**src/rtl/iir_dec_buf.sv**
```systemverilog
// Decimating integrate-and-dump stage behind the IIR filter: averages R samples with
// round-half-up, then queues results in a show-ahead FIFO with a valid/ready output.
module iir_dec_buf #(
    parameter int W     = 14,
    parameter int R     = 4,
    parameter int LOGR  = 2,
    parameter int DEPTH = 4,
    parameter int AW    = 2
) (
    input  logic                clk,
    input  logic                reset,
    input  logic                en,
    input  logic signed [W:0]   x_in,
    output logic signed [W:0]   y_out,
    output logic                y_valid,
    input  logic                y_ready,
    output logic                full,
    output logic [AW:0]         count,
    output logic                overflow
);

    localparam int ACCW = W + 1 + LOGR;
    localparam logic [LOGR-1:0] PHASE_LAST = LOGR'(R - 1);
    localparam logic signed [ACCW:0] HALF = (ACCW + 1)'(1) <<< (LOGR - 1);
    localparam logic [AW:0] COUNT_FULL = (AW + 1)'(DEPTH);

    logic [LOGR-1:0]         phase;
    logic signed [ACCW-1:0]  acc;
    logic signed [ACCW-1:0]  x_ext;
    logic signed [ACCW-1:0]  sum;
    logic signed [ACCW:0]    rnd_sum;
    logic signed [W:0]       res_next;
    logic signed [W:0]       res;
    logic                    res_v;

    logic signed [W:0]       mem [DEPTH];
    logic [AW-1:0]           wr_ptr;
    logic [AW-1:0]           rd_ptr;
    logic [AW:0]             cnt;
    logic                    push;
    logic                    pop;

    // One spare bit on the rounding sum so adding R/2 to the extreme group total cannot wrap.
    always_comb begin
        x_ext    = {{LOGR{x_in[W]}}, x_in};
        sum      = acc + x_ext;
        rnd_sum  = {sum[ACCW-1], sum} + HALF;
        res_next = (W + 1)'(rnd_sum >>> LOGR);
    end

    always_ff @(posedge clk) begin
        if (!reset) begin
            phase <= '0;
            acc   <= '0;
            res   <= '0;
            res_v <= 1'b0;
        end else begin
            res_v <= 1'b0;
            if (en) begin
                phase <= phase + LOGR'(1);
                if (phase == '0) begin
                    acc <= x_ext;
                end else if (phase == PHASE_LAST) begin
                    res   <= res_next;
                    res_v <= 1'b1;
                end else begin
                    acc <= sum;
                end
            end
        end
    end

    always_comb begin
        y_valid = (cnt != '0);
        full    = (cnt == COUNT_FULL);
        count   = cnt;
        pop     = y_valid & y_ready;
        // A pop on the same edge frees the slot the incoming result needs.
        push    = res_v & (~full | pop);
        y_out   = y_valid ? mem[rd_ptr] : '0;
    end

    always_ff @(posedge clk) begin
        if (reset && push) begin
            mem[wr_ptr] <= res;
        end
    end

    always_ff @(posedge clk) begin
        if (!reset) begin
            wr_ptr   <= '0;
            rd_ptr   <= '0;
            cnt      <= '0;
            overflow <= 1'b0;
        end else begin
            if (push) begin
                wr_ptr <= wr_ptr + AW'(1);
            end
            if (pop) begin
                rd_ptr <= rd_ptr + AW'(1);
            end
            if (push && !pop) begin
                cnt <= cnt + (AW + 1)'(1);
            end else if (pop && !push) begin
                cnt <= cnt - (AW + 1)'(1);
            end
            if (res_v && !push) begin
                overflow <= 1'b1;
            end
        end
    end

endmodule

```
**config.mk**
```make
export PLATFORM = asap7
export DESIGN_NAME = iir_dec_buf
export DESIGN_NICKNAME = d
export VERILOG_FILES = /design/src/rtl/iir_dec_buf.sv
export SDC_FILE = /design/constraint.sdc
export NUM_CORES = 1
export LEC_CHECK = 0
export ABC_AREA = 1
export BUFFER_PORTS_ARGS = -buffer_cell BUFx2_ASAP7_75t_R
export CORE_UTILIZATION = 39
export CORNER = TC
export CTS_BUF_LIST = BUFx4_ASAP7_75t_R BUFx8_ASAP7_75t_R BUFx16f_ASAP7_75t_R
export CTS_CLUSTER_DIAMETER = 40
export CTS_CLUSTER_SIZE = 24
export DETAILED_ROUTE_END_ITERATION = 16
export PLACE_DENSITY = 0.71
export SYNTH_ARGS = -nofsm -noshare
export SYNTH_HDL_FRONTEND = slang
export SYNTH_SLANG_ARGS = --single-unit
```
**constraint.sdc**
```tcl
# times in ps, capacitances in fF
create_clock -name clk -period 360 [get_ports clk]
set_input_delay 54 -clock clk [delete_from_list [all_inputs] [get_ports clk]]
set_output_delay 54 -clock clk [all_outputs]
set_load 2 [all_outputs]
```
**asap7_excerpts/config.mk**
```make
# From asap7/config.mk (excerpt)
# A value set with ?= is a default, which the design's own settings replace.
export DONT_USE_CELLS          = *x1p*_ASAP7* *xp*_ASAP7*
export DONT_USE_CELLS          += SDF* ICG*
export IO_PLACER_H             ?= M4
export IO_PLACER_V             ?= M5
export PLACE_DENSITY ?= 0.60
export MIN_ROUTING_LAYER       ?= M2
export MIN_CLK_ROUTING_LAYER   ?= M4
export MAX_ROUTING_LAYER       ?= M7
```
**asap7_excerpts/tech.lef**
```lef
# From asap7/lef/asap7_tech_1x_201209.lef (excerpt)
LAYER M1
  TYPE ROUTING ;
  DIRECTION VERTICAL ;
  PITCH 0.036 ;
  WIDTH 0.018 ;
END M1
LAYER M2
  TYPE ROUTING ;
  DIRECTION HORIZONTAL ;
  WIDTH 0.018 ;
  PITCH 0.045 0.036 ;
END M2
LAYER M3
  TYPE ROUTING ;
  DIRECTION VERTICAL ;
  PITCH 0.036 ;
  WIDTH 0.018 ;
END M3
LAYER M4
  TYPE ROUTING ;
  DIRECTION HORIZONTAL ;
  PITCH 0.048 ;
  WIDTH 0.024 ;
END M4
LAYER M5
  TYPE ROUTING ;
  DIRECTION VERTICAL ;
  PITCH 0.048 ;
  WIDTH 0.024 ;
END M5
LAYER M6
  TYPE ROUTING ;
  DIRECTION HORIZONTAL ;
  PITCH 0.064 ;
  WIDTH 0.032 ;
END M6
LAYER M7
  TYPE ROUTING ;
  DIRECTION VERTICAL ;
  PITCH 0.064 ;
  WIDTH 0.032 ;
  TYPE ROUTING ;
  DIRECTION VERTICAL ;
END M7
# From asap7/lef/asap7sc7p5t_28_R_1x_220121a.lef (excerpt)
SITE asap7sc7p5t
  CLASS CORE ;
  SIZE 0.054 BY 0.270 ;
END asap7sc7p5t
```
**asap7_excerpts/setRC.tcl**
```tcl
# From asap7/setRC.tcl (excerpt)
# kohm/um and fF/um, for estimates until the routed wires are extracted.
set_layer_rc -layer M2 -resistance 4.62311E-02 -capacitance 1.84542E-01
set_layer_rc -layer M3 -resistance 3.63251E-02 -capacitance 1.53955E-01
set_layer_rc -layer M4 -resistance 2.03083E-02 -capacitance 1.89434E-01
set_layer_rc -layer M5 -resistance 1.93005E-02 -capacitance 1.71593E-01
set_layer_rc -layer M6 -resistance 1.18619E-02 -capacitance 1.76146E-01
set_layer_rc -layer M7 -resistance 1.25311E-02 -capacitance 1.47030E-01
set_wire_rc -signal -resistance 3.23151E-02 -capacitance 1.73323E-01
set_wire_rc -clock -resistance 5.13971E-02 -capacitance 1.44549E-01
```
**asap7_excerpts/cells.lib**
```liberty
/* Excerpt of the cell library that the flow read, with its values unchanged. Cells: for some kinds
   of gate, the type with the most instances after synthesis (run 1). Some cells of the worst setup
   path after synthesis (run 1) are included. Delay tables are given for some arcs of that path.
   Units and nominal conditions, the same in each file, are given once. Everything else is left out.
   */
/* asap7/lib/NLDM/asap7sc7p5t_AO_RVT_TT_nldm_211120.lib.gz */
library (asap7sc7p5t_AO_RVT_TT_nldm_211120) {
  delay_model : table_lookup;
  capacitive_load_unit (1,ff);
  leakage_power_unit : "1pW";
  time_unit : "1ps";
  voltage_unit : "1V";
  nom_temperature : 25;
  nom_voltage : 0.7;
  operating_conditions (PVT_0P7V_25C) {
    process : 1;
    temperature : 25;
    voltage : 0.7;
  }
  lu_table_template (delay_template_7x7_x1) {
    variable_1 : input_net_transition;
    variable_2 : total_output_net_capacitance;
  }
  cell (AOI21x1_ASAP7_75t_R) {
    area : 0.11664;
    pin (Y) {
      direction : output;
      function : "(!A1 * !B) + (!A2 * !B)";
      timing () {
        related_pin : "A1";
        timing_sense : negative_unate;
        timing_type : combinational;
        cell_rise (delay_template_7x7_x1) {
          index_1 ("5, 10, 20, 40, 80, 160, 320");
          index_2 ("0.36, 0.72, 1.44, 2.88, 5.76, 11.52, 23.04");
          values ( \
            "8.22399, 9.76198, 12.7172, 18.4167, 29.631, 51.928, 96.4664", \
            "9.4793, 11.0027, 13.9756, 19.7324, 31.0021, 53.3398, 97.9314", \
            "11.3523, 13.1862, 16.4899, 22.2574, 33.635, 56.0495, 100.545", \
            "14.0244, 16.2676, 20.1967, 27.066, 38.7575, 61.2457, 105.968", \
            "17.652, 20.5983, 25.655, 34.1031, 48.176, 71.9546, 116.575", \
            "22.6712, 26.352, 33.1994, 44.1674, 61.6613, 90.2957, 138.16", \
            "30.0148, 35.0415, 43.6457, 58.3242, 81.2766, 117.094, 175.025" \
          );
        }
      }
    }
    pin (A1) {
      direction : input;
      capacitance : 1.11252;
    }
    pin (A2) {
      direction : input;
      capacitance : 0.963289;
    }
    pin (B) {
      direction : input;
      capacitance : 1.13437;
    }
  }
}
/* asap7/lib/NLDM/asap7sc7p5t_INVBUF_RVT_TT_nldm_220122.lib.gz */
library (asap7sc7p5t_INVBUF_RVT_TT_nldm_211120) {
  cell (INVx1_ASAP7_75t_R) {
    area : 0.04374;
    leakage_power () {
      value : 51.1588;
    }
    pin (Y) {
      direction : output;
      function : "!A";
    }
    pin (A) {
      direction : input;
      capacitance : 0.619928;
    }
  }
}
/* asap7/lib/NLDM/asap7sc7p5t_OA_RVT_TT_nldm_211120.lib.gz */
library (asap7sc7p5t_OA_RVT_TT_nldm_211120) {
  lu_table_template (delay_template_7x7_x1) {
    variable_1 : input_net_transition;
    variable_2 : total_output_net_capacitance;
  }
  cell (OA21x2_ASAP7_75t_R) {
    area : 0.10206;
    leakage_power () {
      value : 177.822;
    }
    pin (Y) {
      direction : output;
      function : "(A1 * B) + (A2 * B)";
    }
    pin (A1) {
      direction : input;
      capacitance : 0.554684;
    }
    pin (A2) {
      direction : input;
      capacitance : 0.584891;
    }
    pin (B) {
      direction : input;
      capacitance : 0.572654;
    }
  }
  cell (OAI21x1_ASAP7_75t_R) {
    area : 0.11664;
    pin (Y) {
      direction : output;
      function : "(!A1 * !A2) + (!B)";
      timing () {
        related_pin : "A2";
        timing_sense : negative_unate;
        timing_type : combinational;
        cell_fall (delay_template_7x7_x1) {
          index_1 ("5, 10, 20, 40, 80, 160, 320");
          index_2 ("0.72, 1.44, 2.88, 5.76, 11.52, 23.04, 46.08");
          values ( \
            "7.93771, 10.0274, 14.1564, 22.3488, 38.6922, 71.3622, 136.674", \
            "9.15038, 11.2579, 15.4091, 23.6117, 39.9646, 72.624, 137.934", \
            "11.1191, 13.4981, 17.8524, 26.0543, 42.4635, 75.1129, 140.378", \
            "14.0621, 16.9359, 21.9755, 30.9006, 47.2554, 79.7916, 145.194", \
            "17.9028, 21.7487, 28.0838, 38.6772, 56.7831, 89.4328, 155.082", \
            "22.6691, 27.8013, 36.4449, 50.1675, 72.1214, 108.749, 174.267", \
            "28.2211, 35.3071, 47.0391, 65.5644, 94.2023, 138.655, 212.516" \
          );
        }
      }
    }
    pin (A1) {
      direction : input;
      capacitance : 1.1124;
    }
    pin (A2) {
      direction : input;
      capacitance : 0.952497;
    }
    pin (B) {
      direction : input;
      capacitance : 1.25069;
    }
  }
}
/* asap7/lib/NLDM/asap7sc7p5t_SEQ_RVT_TT_nldm_220123.lib */
library (asap7sc7p5t_SEQ_RVT_TT_nldm_220123) {
  cell (DFFHQNx1_ASAP7_75t_R) {
    area : 0.2916;
    leakage_power () {
      value : 229.737;
    }
    pin (QN) {
      direction : output;
      function : "IQN";
    }
    pin (CLK) {
      direction : input;
      capacitance : 0.474736;
    }
    pin (D) {
      direction : input;
      capacitance : 0.558822;
    }
    ff (IQN,IQNN) {
      clocked_on : "CLK";
      next_state : "!D";
    }
  }
}
/* asap7/lib/NLDM/asap7sc7p5t_SIMPLE_RVT_TT_nldm_211120.lib.gz */
library (asap7sc7p5t_SIMPLE_RVT_TT_nldm_211120) {
  lu_table_template (delay_template_7x7_x1) {
    variable_1 : input_net_transition;
    variable_2 : total_output_net_capacitance;
  }
  cell (NAND2x1_ASAP7_75t_R) {
    area : 0.08748;
    leakage_power () {
      value : 91.2355;
    }
    pin (Y) {
      direction : output;
      function : "(!A) + (!B)";
    }
    pin (A) {
      direction : input;
      capacitance : 0.990183;
    }
    pin (B) {
      direction : input;
      capacitance : 0.990331;
    }
  }
  cell (NOR2x1_ASAP7_75t_R) {
    area : 0.08748;
    pin (Y) {
      direction : output;
      function : "(!A * !B)";
      timing () {
        related_pin : "B";
        timing_sense : negative_unate;
        timing_type : combinational;
        cell_fall (delay_template_7x7_x1) {
          index_1 ("5, 10, 20, 40, 80, 160, 320");
          index_2 ("0.72, 1.44, 2.88, 5.76, 11.52, 23.04, 46.08");
          values ( \
            "7.43746, 9.9339, 14.7059, 24.0768, 42.7838, 80.1094, 154.764", \
            "9.06089, 11.5417, 16.4448, 25.7787, 44.5342, 81.8424, 156.466", \
            "11.6821, 14.8341, 19.867, 29.299, 48.0189, 85.2409, 159.968", \
            "15.2783, 19.5744, 26.2043, 36.3938, 55.0684, 92.5107, 166.811", \
            "20.1884, 25.9605, 35.1044, 48.7026, 69.7167, 107.044, 181.205", \
            "26.9752, 34.8514, 47.2917, 66.0905, 94.0984, 135.964, 210.14", \
            "36.3657, 47.0843, 63.6853, 89.4632, 127.108, 184.665, 268.804" \
          );
        }
      }
    }
    pin (A) {
      direction : input;
      capacitance : 1.00136;
    }
    pin (B) {
      direction : input;
      capacitance : 1.01718;
    }
  }
}
```
# Word-level counts from Yosys, hierarchy flattened
# Memory sizes are Yosys's and may differ from the RTL's. A register that Yosys moved wholly into a read port is not among the register bits.
# Index checks and enable logic that the tools add are counted.
word_totals:
  regBits: 43
  ramBits: 60
  in_bits: 19
  output_inout_bits: 21
  word_cells: 48
  n_memories: 1
classes:
  add_sub_neg: 7
  n_eq_ne: 3
  mux: 10
  bitwise: 7
  n_reduce_logical: 12
memory_table:
  columns: ["name", "words", "width", "read_ports", "rd_clocked_by_memory_dff", "wr", "line", "text"]
  rows:
  - ["mem", 4, 15, 1, 1, 1, "36", "logic signed [W:0] mem [DEPTH];"]
ops:
  columns: ["op", "count"]
  rows:
  - ["2-to-1 mux 17 bit", 2]
  - ["adder 17 x 15 -> 17 bit", 1]
  - ["adder 17 x 3 -> 17 bit, second input constant", 1]
  - ["2-to-1 mux 15 bit", 1]
  - ["adder 2 x 1 -> 2 bit, second input constant", 3]
  - ["2-to-1 mux 3 bit", 2]
  - ["logical AND 1 bit", 4]
  - ["2-to-1 mux 2 bit", 2]
  - ["inverter 1 bit", 4]
  - ["adder 3 x 1 -> 3 bit, second input constant", 1]
  - ["equality test 3 bit, second input constant", 1]
  - ["2-to-1 mux 1 bit", 3]
  - ["AND reduction 3 bit", 1]
  - ["nonzero test 3 bit", 1]
  - ["OR reduction 3 bit", 1]
  - ["subtractor 3 x 1 -> 3 bit, second input constant", 1]
  - ["bitwise AND 1 bit", 2]
  - ["equality test 2 bit, second input constant", 1]
  - ["zero test 1 bit", 2]
  - ["zero test 2 bit", 1]
  - ["inequality test 2 bit, second input constant", 1]
  - ["AND reduction 2 bit", 1]
  - ["nonzero test 2 bit", 1]
  - ["bitwise OR 1 bit", 1]

# Depth between registers and ports, before layout
# Gate-level depths: netlist (run 1).
logic_depth:
  word_depth: 8
  ltp_mapped: 16
  mapped_depth_nobuf: 16

# Worst setup path after synthesis (run 1)
# Ideal clock, no wire load.
synth_path:
  kind: "register to register"
  start: "register acc[0]"
  end: "register res[14]"
  setup_time_ps: 20.6
  arrival_time_ps: 392.7
  required_ps: 339.4
  path_slack_ps: -53.3
  stages_incl_launch_ff: 17
  n_path_buf: 0
  period_less_slack_ps: 413.3
  cell_sequence: "DFFHQNx1 > INVx1 > NAND2x1 > INVx1 > FAx1 > INVx1 > OAI21x1 > NOR2x1 > OAI21x1 > OAI21x1 > XOR2x2 > NOR2x1 > NAND2x1 > NOR2x2 > NAND2x1 > AOI21x1 > AOI21x1"
synth_via:
  elab_chain_len: 2
synth_rtl:
  columns: ["item", "line", "text"]
  rows:
  - ["start: declaration", "28", "logic signed [ACCW-1:0] acc;"]
  - ["start signal: assignment", "62", "acc <= x_ext;"]
  - ["start signal: assignment", "67", "acc <= sum;"]
  - ["adder 17 x 15 -> 17 bit", "46", "sum = acc + x_ext;"]
  - ["adder 17 x 3 -> 17 bit", "47", "rnd_sum = {sum[ACCW-1], sum} + HALF;"]
  - ["end signal: assignment", "64", "res <= res_next;"]
  - ["end: declaration", "33", "logic signed [W:0] res;"]
# No other way between the ends.
# A chain may end at the register's enable or synchronous reset.

# Final worst setup path (run 1)
layout_path:
  start: "register acc[0]"
  end: "register res[13]"
# The elaborated chain is that of the path after synthesis.

# Cells and area after synthesis (run 1), for the excerpt's cell types
synth_cell_usage:
  columns: ["cell_type", "count", "area_um2"]
  rows:
  - ["NAND2x1", 135, 11.810]
  - ["DFFHQNx1", 105, 30.618]
  - ["OA21x2", 97, 9.900]
  - ["INVx1", 89, 3.893]
  - ["NOR2x1", 58, 5.074]
  - ["AOI21x1", 51, 5.949]
  - ["OAI21x1", 22, 2.566]
  - ["other types (27)", 243, 26.988]
  - ["all cells", 800, 96.797]

# Slew, load and delay along the worst setup path after synthesis (run 1)
# Ideal clock, no wire load.
synth_launch:
  kind: "register to register"
  launch_clock_arrival_ps: 0.0
synth_arcs:
  columns: ["cell_type", "arc", "edge_in_out", "input_transition_ps", "fanout", "output_load_fF", "arc_delay_ps"]
  rows:
  - ["DFFHQNx1", "CLK to QN", "rise to rise", 0.0, 2, 1.16, 48.1]
  - ["INVx1", "A to Y", "rise to fall", 22.1, 3, 2.42, 17.4]
  - ["NAND2x1", "B to Y", "fall to rise", 20.7, 2, 1.61, 17.7]
  - ["INVx1", "A to Y", "rise to fall", 20.7, 1, 1.49, 13.7]
  - ["FAx1", "CI to CON", "fall to rise", 15.0, 3, 2.74, 37.8]
  - ["INVx1", "A to Y", "rise to fall", 67.0, 3, 2.78, 29.8]
  - ["OAI21x1", "B to Y", "fall to rise", 33.6, 5, 4.72, 24.2]
  - ["NOR2x1", "B to Y", "rise to fall", 48.0, 1, 1.10, 18.7]
  - ["OAI21x1", "A1 to Y", "fall to rise", 19.2, 4, 3.95, 27.6]
  - ["OAI21x1", "A2 to Y", "rise to fall", 42.0, 1, 0.92, 15.1]
  - ["XOR2x2", "A to Y", "fall to rise", 16.3, 5, 4.85, 44.1]
  - ["NOR2x1", "B to Y", "rise to fall", 27.0, 3, 2.76, 21.6]
  - ["NAND2x1", "B to Y", "fall to rise", 26.5, 1, 1.86, 20.5]
  - ["NOR2x2", "A to Y", "rise to fall", 25.7, 2, 2.49, 17.2]
  - ["NAND2x1", "B to Y", "fall to rise", 20.0, 1, 0.96, 14.5]
  - ["AOI21x1", "A2 to Y", "rise to fall", 19.7, 1, 1.11, 12.2]
  - ["AOI21x1", "A1 to Y", "fall to rise", 21.9, 1, 0.56, 12.6]
synth_path_end:
  arrival_time_ps: 392.7
  required_ps: 339.4
  path_slack_ps: -53.3

==> results of run 1 <==
synth_stat cells:
cell type | number | area (um2)
INVx1 | 89 | 3.89
OA22x2 | 1 | 0.146
XOR2x1 | 2 | 0.350
FAx1 | 1 | 0.204
BUFx6f | 2 | 0.292
AND2x2 | 16 | 1.40
NAND2x1 | 135 | 11.8
OR4x1 | 2 | 0.204
AO21x1 | 76 | 6.65
DFFHQNx1 | 105 | 30.6
NAND3x2 | 1 | 0.292
OR3x1 | 3 | 0.262
INVx3 | 1 | 0.0729
AND3x1 | 13 | 1.14
AO22x1 | 1 | 0.131
OAI21x1 | 22 | 2.57
AOI221x1 | 2 | 0.408
AO32x1 | 12 | 1.40
AOI21x1 | 51 | 5.95
XNOR2x2 | 9 | 1.44
NAND3x1 | 10 | 1.60
XOR2x2 | 35 | 5.61
NOR2x1 | 58 | 5.07
NOR2x2 | 3 | 0.437
AOI211x1 | 1 | 0.175
OAI22x1 | 1 | 0.146
OA21x2 | 97 | 9.90
AND2x4 | 1 | 0.146
AOI22x1 | 1 | 0.146
NOR3x1 | 7 | 1.12
INVx2 | 6 | 0.350
BUFx3 | 1 | 0.0875
BUFx2 | 34 | 2.48
NOR3x2 | 1 | 0.292
worst max path at each step:
stage	slack [ps]	cells past startpoint	endpoint	startpoint
4_1_cts	-20	16	res[14]	acc[0]
6_report	-20	15	res[13]	acc[0]
5_1_grt	-38	15	res[13]	acc[0]
3_5_place_dp	-29	16	res[14]	x_in[0]
3_3_place_gp	-24	16	res[14]	x_in[0]
2_1_floorplan	-48	15	res[12]	acc[0]
sequential cells by signal (all words and copies together), names as in the netlist, named ones only:
register	flops
mem	60
acc	17
res	15
count	3
phase	2
rd_ptr	2
wr_ptr	2
overflow	1
res_v	1
metal layers:
layer	up-vias	track usage, %	wire length, um
M2	3588	16.3	749
M1	2779	-	-
M3	208	13.7	863
M5	0	1.20	28
M6	0	0	0
M7	-	0	0
M4	29	1.53	98
cell type report:
| type | count | area (um2) |
|---|---|---|
| Clock buffer | 9 | 0.919 |
| Timing Repair Buffer | 115 | 9.84 |
| Clock inverter | 7 | 1.69 |
| Sequential cell | 105 | 30.6 |
| Multi-Input combinational cell | 562 | 59.3 |
| Fill cell | 1250 | 136 |
| Tap cell | 116 | 3.38 |
| Inverter | 96 | 4.37 |
power by group:
part	switching (mW)	internal (mW)	leakage, nW	total [mW]
registers	0.0254	0.387	23.4	0.412
logic	0.326	0.272	71.3	0.598
clock network	0.142	0.0631	2.32	0.205
stage by stage:
stage | setup WS (ps) | hold slack (ps) | setup TNS (ps)
2_1_floorplan | -48.4 | 63.4 | -359
3_3_place_gp | -23.8 | 64.6 | -174
3_5_place_dp | -28.9 | 64.5 | -204
4_1_cts | -20.1 | 21.6 | -123
5_1_grt | -38.4 | 20.3 | -292
6_report | -20.1 | 23.2 | -114
what timing repair did:
item                       in CTS  in global routing
pin swaps                      14                 16
gates resized for setup         3                  6
setup endpoints to repair      11                 23
setup buffers                   8                  3
worst reg2reg max path: stages (launching register included):
cell and delay (ps):
DFFHQNx1 63, INVx2 14, NAND2x1 12, INVx1 13
FAx1 22, INVx1 21, OAI21x1 21, NOR2x1 15
OAI21x1 21, XOR2x2 48, NOR3x2 18, NAND3x2 32
NOR2x2 23, NAND2x1 17, AOI21x1 13, AOI21x1 14
kinds of logic (layout without fill, tap and decap cells):
kind of cell / after synthesis / count (layout) / synth area share, %
AOI/OAI and AO/OA: 265 / 265 / 28.5
and+or+nand+nor: 250 / 250 / 24.6
buffers and inverters: 133 / 227 / 7.41
DFF: 105 / 105 / 31.6
xor gates and xnor gates: 46 / 46 / 7.65
adders and majority gates: 1 / 1 / 0.211
==> summary.txt, run 1 <==
Floorplanning
  – Core Box Area: 246 um2
  – I/O pins: 40
  – DIE HEIGHT: 17.8 um
  – Row count: slightly below 60
  – Initial Utilization: between 30 and 40%
  – Die width: approximately 18 um
  – Die Area: 315 um2

STA
  – Count of final max-slew check failures: 0
  – Setup violators final: 9
  – Clock skew: 7.75 ps
  – Post-layout min period: 380 ps
  – Slew at the pin closest to its max-slew limit: ~130 ps
  – Rel. slew slack: between 50% and 60%
  – Crit share post-route: 106%
  – Final hold violations: 0
  – Fmax: 2630 MHz
  – RSZ-0062 raised after global routing: yes
  – Final worst slack: -20.1 ps

Worst setup path
  – Worst R2R Setup Slack: -20 ps
  – Reg-to-Reg End: res[13]
  – Critical path arrival: 437 ps
  – Setup CP Type: flop to flop
  – Critical path fanouts, max: 5
  – Worst path max stage delay: about 63 ps
  – CP delay by family, top: simple AND/OR/NAND/NOR gates
  – Crit path cell chain: INVx2 -> NAND2x1 -> INVx1 -> FAx1 -> INVx1 -> OAI21x1 -> NOR2x1 -> OAI21x1 -> XOR2x2 -> NOR3x2 -> NAND3x2 -> NOR2x2 -> NAND2x1 -> AOI21x1 -> AOI21x1
  – R2R Path Start: acc[0]
  – Critical path capture point type: flop
  – Critical path buffers and inverters: 3
  – Number of cells on the worst reg-to-reg path: 15
  – CP required: 417 ps
  – Critical Path Slowest Stage Cell: DFFHQNx1
  – Critical path launch point type: flop

Routing
  – DR WL/cell: 1.72 um
  – Total Wirelength: 1.74 mm
  – Vias: 6604
  – Vias per Instance: 6.54
  – # DRC: 0
  – Final ANT Viol Nets: 0
  – DRT Pass-1 Iters: 3
  – 1st-iter DRT viols: 112

Clock network
  – Root buffer cell: BUFx4
  – Clock-pin slew on the worst setup and hold paths: 38 ps
  – Clock H-tree levels: 3
  – Bufs on Longest Clock Path: 2
  – Clock buffer count from CTS: 9
  – Cts hold-fix bufs: 0
  – TritonCTS clock tree: done
  – CTS Sinks: 105
  – Clock latency on the worst-skew pair: 72 ps

Global routing
  – Number of global-route vias before repair: 6121
  – GRT Residual Overflow: 0
  – First-pass GRT wire length: 2.85 mm
  – Largest net degree at the start of global routing: 31
  – Total track usage: ~6.8%

Yosys
  – Post-Synthesis Cells: 800
  – Post-Syn Area: 96.8 um2
  – Netlist cell types: 34
  – Mapped Avg Cell Area: 0.121 um2
  – Seq/Total Area, Yosys: 31.6%
  – Synth warn: 1
  – Register bit total from synthesis: 105
  – Net Count, Synth: 820

Placed design
  – Placement Cell Area: around 110 um2
  – Routability Congestion: 0.545
  – Placed Instances: roughly 1000
  – IO Port Bufs: 39
  – Hpwl dp: 1.29 mm

Worst hold path
  – Worst hold endpoint: acc[16]
  – Hold wc startpoint: x_in[14]
  – Hold path cells: 3
  – Hold Crit Class: input pin to flop

Final layout
  – P&R area growth vs syn: 13.8%
  – Fin util: about 45%
  – Most frequent cells in the layout: 132 x NAND2x1, 105 x DFFHQNx1, 97 x OA21x2, 85 x INVx1, 76 x AO21x1
  – Cell area after layout: roughly 110 um2
  – Ratio of cells with drive above 1 in the final layout: between 30% and 40%
  – Commonest non-fill, non-tap cell in the layout: NAND2x1
  – Final Instance Count excl. Fillers: 1010
  – Final #Nets: 909
  – ANT cells: 0

Run status
  – Failing checks: negative setup slack
  – Outcome: complete, but fails checks

Pwr
  – Final Power: 1.22 mW
  – Leak: 97.0 nW
  – VDD IR max: 4120 uV
  – Pwr dens: approximately 11000 nW/um2

Job
  – Max_cap viols: 0
No activity file was read; power rests on OpenSTA's default activity.
==> run 2: changes to the inputs <==
Settings changed: ABC_AREA 1 to 0.
==> run 2 against run 1 <==
  * The run still ends with negative setup slack unresolved
  * Register-to-register slack worse by 59 ps
  * Combinational power down 54%
  * Fmax is 13% lower
  * Critical path type unchanged
  * Hold slack worse by 10 ps
  * Die area is 5.2% lower
==> summary.txt, run 2 <==
Yosys
  – Async S/R FF share, synth: 0% (unchanged)
  – Top cells by count, synth: 105 x DFFHQNx1, 84 x NAND2x1, 74 x INVx1, 63 x AND2x2, 61 x OA21x2 (was 135 x NAND2x1, 105 x DFFHQNx1, 97 x OA21x2, 89 x INVx1, 76 x AO21x1)
  – Ys flop type: DFFHQNx1 (unchanged)
  – Post-Syn Area: 91.2 um2 (was 96.8 um2)
  – Synth warn: 1 (unchanged)
  – Dominant cells by area after synthesis: DFFHQNx1 34%, NAND2x1 8.1%, OA21x2 6.8% (was DFFHQNx1 32%, NAND2x1 12%, OA21x2 10%)
  – Synth top area share: 33.6% (was 31.6%)
  – Mapped Avg Cell Area: 0.126 um2 (was 0.121 um2)
  – Post-synth top area cell: DFFHQNx1 (unchanged)
  – Seq/Total Area, Yosys: 33.6% (was 31.6%)
  – Post-Synthesis Cells: 721 (was 800)
  – Netlist cell types: 37 (was 34)
  – Net Count, Synth: 741 (was 820)
  – Most frequent cell after synthesis: DFFHQNx1 (was NAND2x1)
  – Register bit total from synthesis: 105 (unchanged)

Floorplanning
  – Initial Utilization: 39.6% (was 39.3%)
  – Die Area: 299 um2 (was 315 um2)
  – DIE HEIGHT: 17.3 um (was 17.8 um)
  – Core Box Area: 230 um2 (was 246 um2)
  – Row count: 56 (was 58)
  – Die width: 17.3 um (was 17.8 um)
  – I/O pins: 40 (unchanged)

Routing
  – DRT Pass-1 Iters: 4 (was 3)
  – Total Wirelength: 1.67 mm (was 1.74 mm)
  – Vias per Instance: 6.83 (was 6.54)
  – Final ANT Viol Nets: 0 (unchanged)
  – 1st-iter DRT viols: 103 (was 112)
  – DR WL/cell: 1.80 um (was 1.72 um)
  – # DRC: 0 (unchanged)
  – Vias: 6331 (was 6604)

Final layout
  – Cell area after layout: 106 um2 (was 110 um2)
  – Most frequent cells in the layout: 104 x DFFHQNx1, 84 x NAND2x1, 70 x INVx1, 62 x BUFx3 (was 132 x NAND2x1, 105 x DFFHQNx1, 97 x OA21x2, 85 x INVx1, 76 x AO21x1)
  – P&R area growth vs syn: 15.9% (was 13.8%)
  – Fin util: 45.9% (was 44.8%)
  – Commonest non-fill, non-tap cell in the layout: DFFHQNx1 (was NAND2x1)
  – Final Instance Count excl. Fillers: 927 (was 1010)
  – Ratio of cells with drive above 1 in the final layout: 49.1% (was 34.8%)
  – Final #Nets: 830 (was 909)
  – Top Registers: mem (60), acc (17), res (15) (unchanged)
  – ANT cells: 0 (unchanged)
  – Max reg flops: 60 (unchanged)
  – Top reg by flops: mem (unchanged)

Placed design
  – Placement Cell Area: 101 um2 (was 106 um2)
  – Hpwl dp: 1.23 mm (was 1.29 mm)
  – Placed Instances: 900 (was 983)
  – Routability Congestion: 0.537 (was 0.545)
  – Dpl ws: -89.0 ps (was -28.9 ps)
  – IO Port Bufs: 39 (unchanged)

STA
  – Slew at the pin closest to its max-slew limit: 119 ps (was 130 ps)
  – Crit share post-route: 122% (was 106%)
  – Setup violators final: 17 (was 9)
  – Hold Slack: 13.1 ps (was 23.2 ps)
  – Final worst slack: -78.9 ps (was -20.1 ps)
  – Post-route setup TNS: -758 ps (was -114 ps)
  – Clock skew: 4.98 ps (was 7.75 ps)
  – Count of final max-slew check failures: 0 (unchanged)
  – RSZ-0062 raised after global routing: yes (unchanged)
  – Fmax: 2280 MHz (was 2630 MHz)
  – Post-layout min period: 439 ps (was 380 ps)
  – Final hold violations: 0 (unchanged)
  – Rel. slew slack: 62.9% (was 59.4%)

Global routing
  – M2 usage in global routing: 16.8% (was 16.3%)
  – Total track usage: 6.90% (was 6.75%)
  – Number of global-route vias before repair: 5800 (was 6121)
  – GR Util M3: 13.3% (was 13.7%)
  – GRT Residual Overflow: 0 (unchanged)
  – Largest net degree at the start of global routing: 61 (was 31)
  – First-pass GRT wire length: 2.72 mm (was 2.85 mm)
  – Grt M4 use: 2.12% (was 1.53%)
  – GRT Max-Usage Layer: M2 (unchanged)

Pwr
  – Pwr dens: 8250 nW/um2 (was 11000 nW/um2)
  – VDD IR max: 2780 uV (was 4120 uV)
  – Leak: 107 nW (was 97.0 nW)
  – Final Power: 0.871 mW (was 1.22 mW)

Clock network
  – Cts hold-fix bufs: 0 (unchanged)
  – Root buffer cell: BUFx4 (unchanged)
  – Clock-pin slew on the worst setup and hold paths: 33 ps (was 38 ps)
  – CTS Sinks: 105 (unchanged)
  – Bufs on Longest Clock Path: 2 (unchanged)
  – Clock buffer count from CTS: 9 (unchanged)
  – Clock latency on the worst-skew pair: 69 ps (was 72 ps)
  – Clock H-tree levels: 3 (unchanged)
  – TritonCTS clock tree: done (unchanged)

Worst setup path
  – Number of cells on the worst reg-to-reg path: 12 (was 15)
  – Reg-to-Reg End: res[14] (was res[13])
  – Critical path arrival: 507 ps (was 437 ps)
  – Setup CP Type: flop to flop (unchanged)
  – CP required: 428 ps (was 417 ps)
  – Critical path launch point type: flop (unchanged)
  – R2R Path Start: acc[0] (unchanged)
  – Critical path fanouts, max: 3 (was 5)
  – Critical path capture point type: flop (unchanged)
  – Worst R2R Setup Slack: -79 ps (was -20 ps)

Job
  – Max_cap viols: 0 (unchanged)

Worst hold path
  – Hold wc startpoint: reset (was x_in[14])
  – Hold Crit Class: input pin to flop (unchanged)
  – Worst hold endpoint: count[1] (was acc[16])
  – Hold path cells: 2 (was 3)

Run status
  – Outcome: complete, but fails checks (unchanged)
  – Failing checks: negative setup slack (unchanged)
[run 2: changes by cell type in the layout (fill, tap and decap cells not counted), sizes merged, moves of 14 or more]
cell | previous run | this run
AND2 | 17 | 63
AOI21 | 51 | 35
XNOR2 | 9 | 37
NOR2 | 61 | 11
INV | 99 | 78
OR3 | 3 | 17
XOR2 | 37 | 12
AO21 | 76 | 26
NAND2 | 135 | 84
OA211 | 0 | 51
OA21 | 97 | 61
[run 2: worst max-delay path by stage]
stage | from | end | slack [ps] | depth (start not counted)
after floorplan | acc[0] | res[14] | -87 | 12
after global placement | x_in[0] | res[14] | -87 | 12
after detailed placement | x_in[0] | res[14] | -89 | 12
after CTS | acc[0] | res[14] | -81 | 12
after global routing | acc[0] | res[14] | -95 | 12
final | acc[0] | res[14] | -79 | 12
[run 2: cell type report]
cell class	count	area, um2
repair buffers	119	10.9
fillers	1127	125
clock inverters	5	1.04
inverters	75	3.38
flip-flops and latches	105	30.6
clock buffers	11	1.34
well taps	112	3.27
multi-input cells	500	55.0
[run 2: critical path: stages, from the launching register on]
cell and delay (ps):
DFFHQNx1 63, INVx2 12, AND2x4 20, FAx1 33
XOR2x2 37, XNOR2x1 23, OR2x2 26, AO21x1 26
OR4x1 42, OR4x1 39, OR5x1 43, OR5x1 38
OA211x2 36
[run 2: cell families after synthesis]
| logic type | Yosys count | synth area share (%) |
|---|---|---|
| compound gates | 214 | 27.1 |
| xor+xnor | 49 | 8.64 |
| fa+ha+maj | 4 | 0.656 |
| buf+inv | 116 | 7.01 |
| flops | 105 | 33.6 |
| simple gates | 233 | 23.0 |
[run 2: what timing repair did]
action	CTS	global route
pin swaps	20	25
setup endpoints to repair	18	37
setup buffers	9	8
resized for setup	11	9
[run 2: routing by layer]
layer | vias to the layer above | wire [um] | part of all wire (%)
M4 | 29 | 127 | 7.6
M2 | 3433 | 721 | 43
M3 | 227 | 789 | 47
M5 | 0 | 31 | 1.9
M7 | - | 0 | 0
M6 | 0 | 0 | 0
M1 | 2642 | - | -
[run 2: report_power, final]
| group | internal, mW | total, mW | switching, mW |
|---|---|---|---|
| clock network | 0.0803 | 0.211 | 0.131 |
| logic | 0.161 | 0.273 | 0.112 |
| registers | 0.370 | 0.386 | 0.0165 |
| total | 0.611 | 0.871 | 0.259 |
==> run 3: changes to the inputs <==
Settings changed: CTS_BUF_LIST BUFx4_ASAP7_75t_R BUFx8_ASAP7_75t_R BUFx16f_ASAP7_75t_R to not set, PLACE_DENSITY 0.71 to 0.69.
Clock period 360 ps to 420 ps, I/O delays scaled along.
==> run 3 against run 2 <==
  * The flow still finishes with violations (negative setup slack)
  * Clock-buffer cell count up 1
  * Highest routed layer unchanged
  * Critical path depth is the same
  * Critical endpoint unchanged
  * Via count fell by 2.6%
  * Die area did not move
  * Non-clock buffer count decreased by 39
  * Global-route usage decreased by 0.13 points
  * Fmax decreased by 0.57%
==> summary.txt, run 3 (same netlist as run 2, synthesis figures left out) <==
Clock network
  – Clock H-tree levels: 3 (unchanged)
  – TritonCTS clock tree: done (unchanged)
  – CTS Sinks: 105 (unchanged)
  – Root buffer cell: BUFx4 (unchanged)
  – Clock latency on the worst-skew pair: 70 ps (was 69 ps)
  – Cts hold-fix bufs: 0 (unchanged)
  – Clock buffer count from CTS: 9 (unchanged)
  – Clock-pin slew on the worst setup and hold paths: 33 ps (about the same)
  – Bufs on Longest Clock Path: 2 (unchanged)

Pwr
  – Switching Fraction: 28.8% (was 29.8%)
  – Net Sw Power: 0.218 mW (was 0.259 mW)
  – Leak: 99.2 nW (was 107 nW)
  – Final Power: 0.757 mW (was 0.871 mW)
  – Pwr dens: 7470 nW/um2 (was 8250 nW/um2)
  – Logic pwr share: 27.6% (was 31.4%)
  – Cell Int Power: 0.539 mW (was 0.611 mW)
  – Clock power share: 28.7% (was 24.3%)
  – Sequential share of power: 43.8% (was 44.4%)
  – VDD IR max: 2680 uV (was 2780 uV)

Floorplanning
  – Die width: 17.3 um (unchanged)
  – I/O pins: 40 (unchanged)
  – Die Area: 299 um2 (unchanged)
  – Core Box Area: 230 um2 (unchanged)
  – DIE HEIGHT: 17.3 um (unchanged)
  – Row count: 56 (unchanged)
  – Initial Utilization: 39.6% (unchanged)

Global routing
  – First-pass GRT wire length: 2.66 mm (was 2.72 mm)
  – Number of global-route vias before repair: 5629 (was 5800)
  – Total track usage: 6.76% (was 6.90%)
  – Largest net degree at the start of global routing: 61 (unchanged)
  – GRT Residual Overflow: 0 (unchanged)

Final layout
  – FF+latch area: 30.6 um2 (unchanged)
  – Area of the multi-input gates: 54.9 um2 (was 55.0 um2)
  – Most frequent cells in the layout: 104 x DFFHQNx1, 84 x NAND2x1, 73 x INVx1, 62 x AND2x2, 61 x OA21x2 (was 104 x DFFHQNx1, 84 x NAND2x1, 70 x INVx1, 62 x BUFx3)
  – P&R area growth vs syn: 11.2% (was 15.9%)
  – ANT cells: 0 (unchanged)
  – Top Registers: mem (60), acc (17), res (15) (unchanged)
  – Ratio of cells with drive above 1 in the final layout: 46.0% (was 49.1%)
  – FILL cells: 1123 (was 1127)
  – Top reg by flops: mem (unchanged)
  – Fin util: 44.0% (was 45.9%)
  – Max reg flops: 60 (unchanged)
  – Commonest non-fill, non-tap cell in the layout: DFFHQNx1 (unchanged)
  – Cell area after layout: 101 um2 (was 106 um2)
  – Final #Nets: 791 (was 830)

Job
  – Max_cap viols: 0 (unchanged)

Run status
  – Outcome: complete, but fails checks (unchanged)
  – Failing checks: negative setup slack (unchanged)

STA
  – Final worst slack: -21.4 ps (was -78.9 ps)
  – Rel. slew slack: 56.5% (was 62.9%)
  – Setup violators final: 6 (was 17)
  – Clock skew: 5.71 ps (was 4.98 ps)
  – Count of final max-slew check failures: 0 (unchanged)
  – RSZ-0062 raised after global routing: yes (unchanged)
  – Fmax: 2270 MHz (was 2280 MHz)
  – Final hold violations: 0 (unchanged)
  – Hold Slack: 24.1 ps (was 13.1 ps)
  – Post-layout min period: 441 ps (was 439 ps)
  – Post-route setup TNS: -65.5 ps (was -758 ps)
  – Slew at the pin closest to its max-slew limit: 139 ps (was 119 ps)
  – Crit share post-route: 105% (was 122%)

Worst hold path
  – Hold Crit Class: input pin to flop (unchanged)

Routing
  – # DRC: 0 (unchanged)
  – DR WL/cell: 1.86 um (was 1.80 um)
  – Total Wirelength: 1.65 mm (was 1.67 mm)
  – Vias per Instance: 6.94 (was 6.83)
  – Final ANT Viol Nets: 0 (unchanged)
  – 1st-iter DRT viols: 181 (was 103)
  – Vias: 6167 (was 6331)
  – DRT Pass-1 Iters: 2 (was 4)

Worst setup path
  – Setup crit start: acc[0] (unchanged)
  – CP required: 487 ps (was 428 ps)
  – Critical path launch point type: flop (unchanged)
  – Number of cells on the worst reg-to-reg path: 12 (unchanged)
  – CP Capture Point: res[14] (unchanged)
  – Setup CP Type: flop to flop (unchanged)
  – R2R Path Start: acc[0] (unchanged)
  – Critical path capture point type: flop (unchanged)
  – Reg-to-Reg End: res[14] (unchanged)
  – Critical path fanouts, max: 3 (unchanged)
  – Critical path arrival: 509 ps (was 507 ps)
  – Worst R2R Setup Slack: -21 ps (was -79 ps)

Placed design
  – Placement Cell Area: 98.0 um2 (was 101 um2)
  – Routability Congestion: 0.528 (was 0.537)
  – IO Port Bufs: 39 (unchanged)
  – Hpwl dp: 1.19 mm (was 1.23 mm)
## run 3: worst max-delay path, cell delays in order (launching register included)
cell and delay [ps]:
DFFHQNx1 63, INVx2 12, AND2x4 20, FAx1 34, XOR2x2 37, XNOR2x1 23
OR2x2 26, AO21x1 26, OR4x1 43, OR4x1 38, OR5x1 43, OR5x1 38
OA211x2 36
## run 3: power groups by stage
stage / logic (mW) / clock network, mW / registers (mW)
after detailed placement: 0.202 / 0 / 0.345
after floorplan: 0.166 / 0 / 0.342
final: 0.209 / 0.217 / 0.331
after CTS: 0.206 / 0.219 / 0.331
after global placement: 0.202 / 0 / 0.344
after global routing: 0.219 / 0.228 / 0.332
## run 3: cell type report
| class | count | area share (%) |
|---|---|---|
| Clock buffer | 12 | 1.97 |
| Tap cell | 112 | 3.22 |
| Inverter | 75 | 3.29 |
| Clock inverter | 4 | 0.676 |
| Multi-Input combinational cell | 500 | 54.1 |
| Timing Repair Buffer | 80 | 6.52 |
| Sequential cell | 105 | 30.2 |
## run 3: worst min path at each step
stage | from | endpoint | depth (start not counted)
after floorplan | mem[0][0] | mem[0][0] | 1
after global placement | mem[0][0] | mem[0][0] | 1
after detailed placement | mem[0][0] | mem[0][0] | 1
after CTS | en | acc[0] | 2
after global routing | en | acc[0] | 2
final | en | acc[0] | 2
## run 3: per-stage QoR
stage,instances,setup slack [ps]
after floorplan,721,-27.1
after global placement,868,-37.1
final,888,-21.4
after detailed placement,868,-39.0
after global routing,888,-33.4
after CTS,887,-21.8
## run 3: timing repair
action	in CTS	in global routing
pin swaps	9	5
hold endpoints to repair	0	0
gates resized for setup	1	3
cloned	0	0
setup endpoints to repair	6	7
setup buffers	3	1
## run 3: per-layer routing
layer | share of wire (%) | track usage [%] | routed length [um]
M2 | 43 | 16.2 | 702
M3 | 48 | 13.4 | 798
M4 | 7.0 | 1.95 | 115
M5 | 1.9 | 1.47 | 32
M6 | 0 | 0 | 0
M7 | 0 | 0 | 0
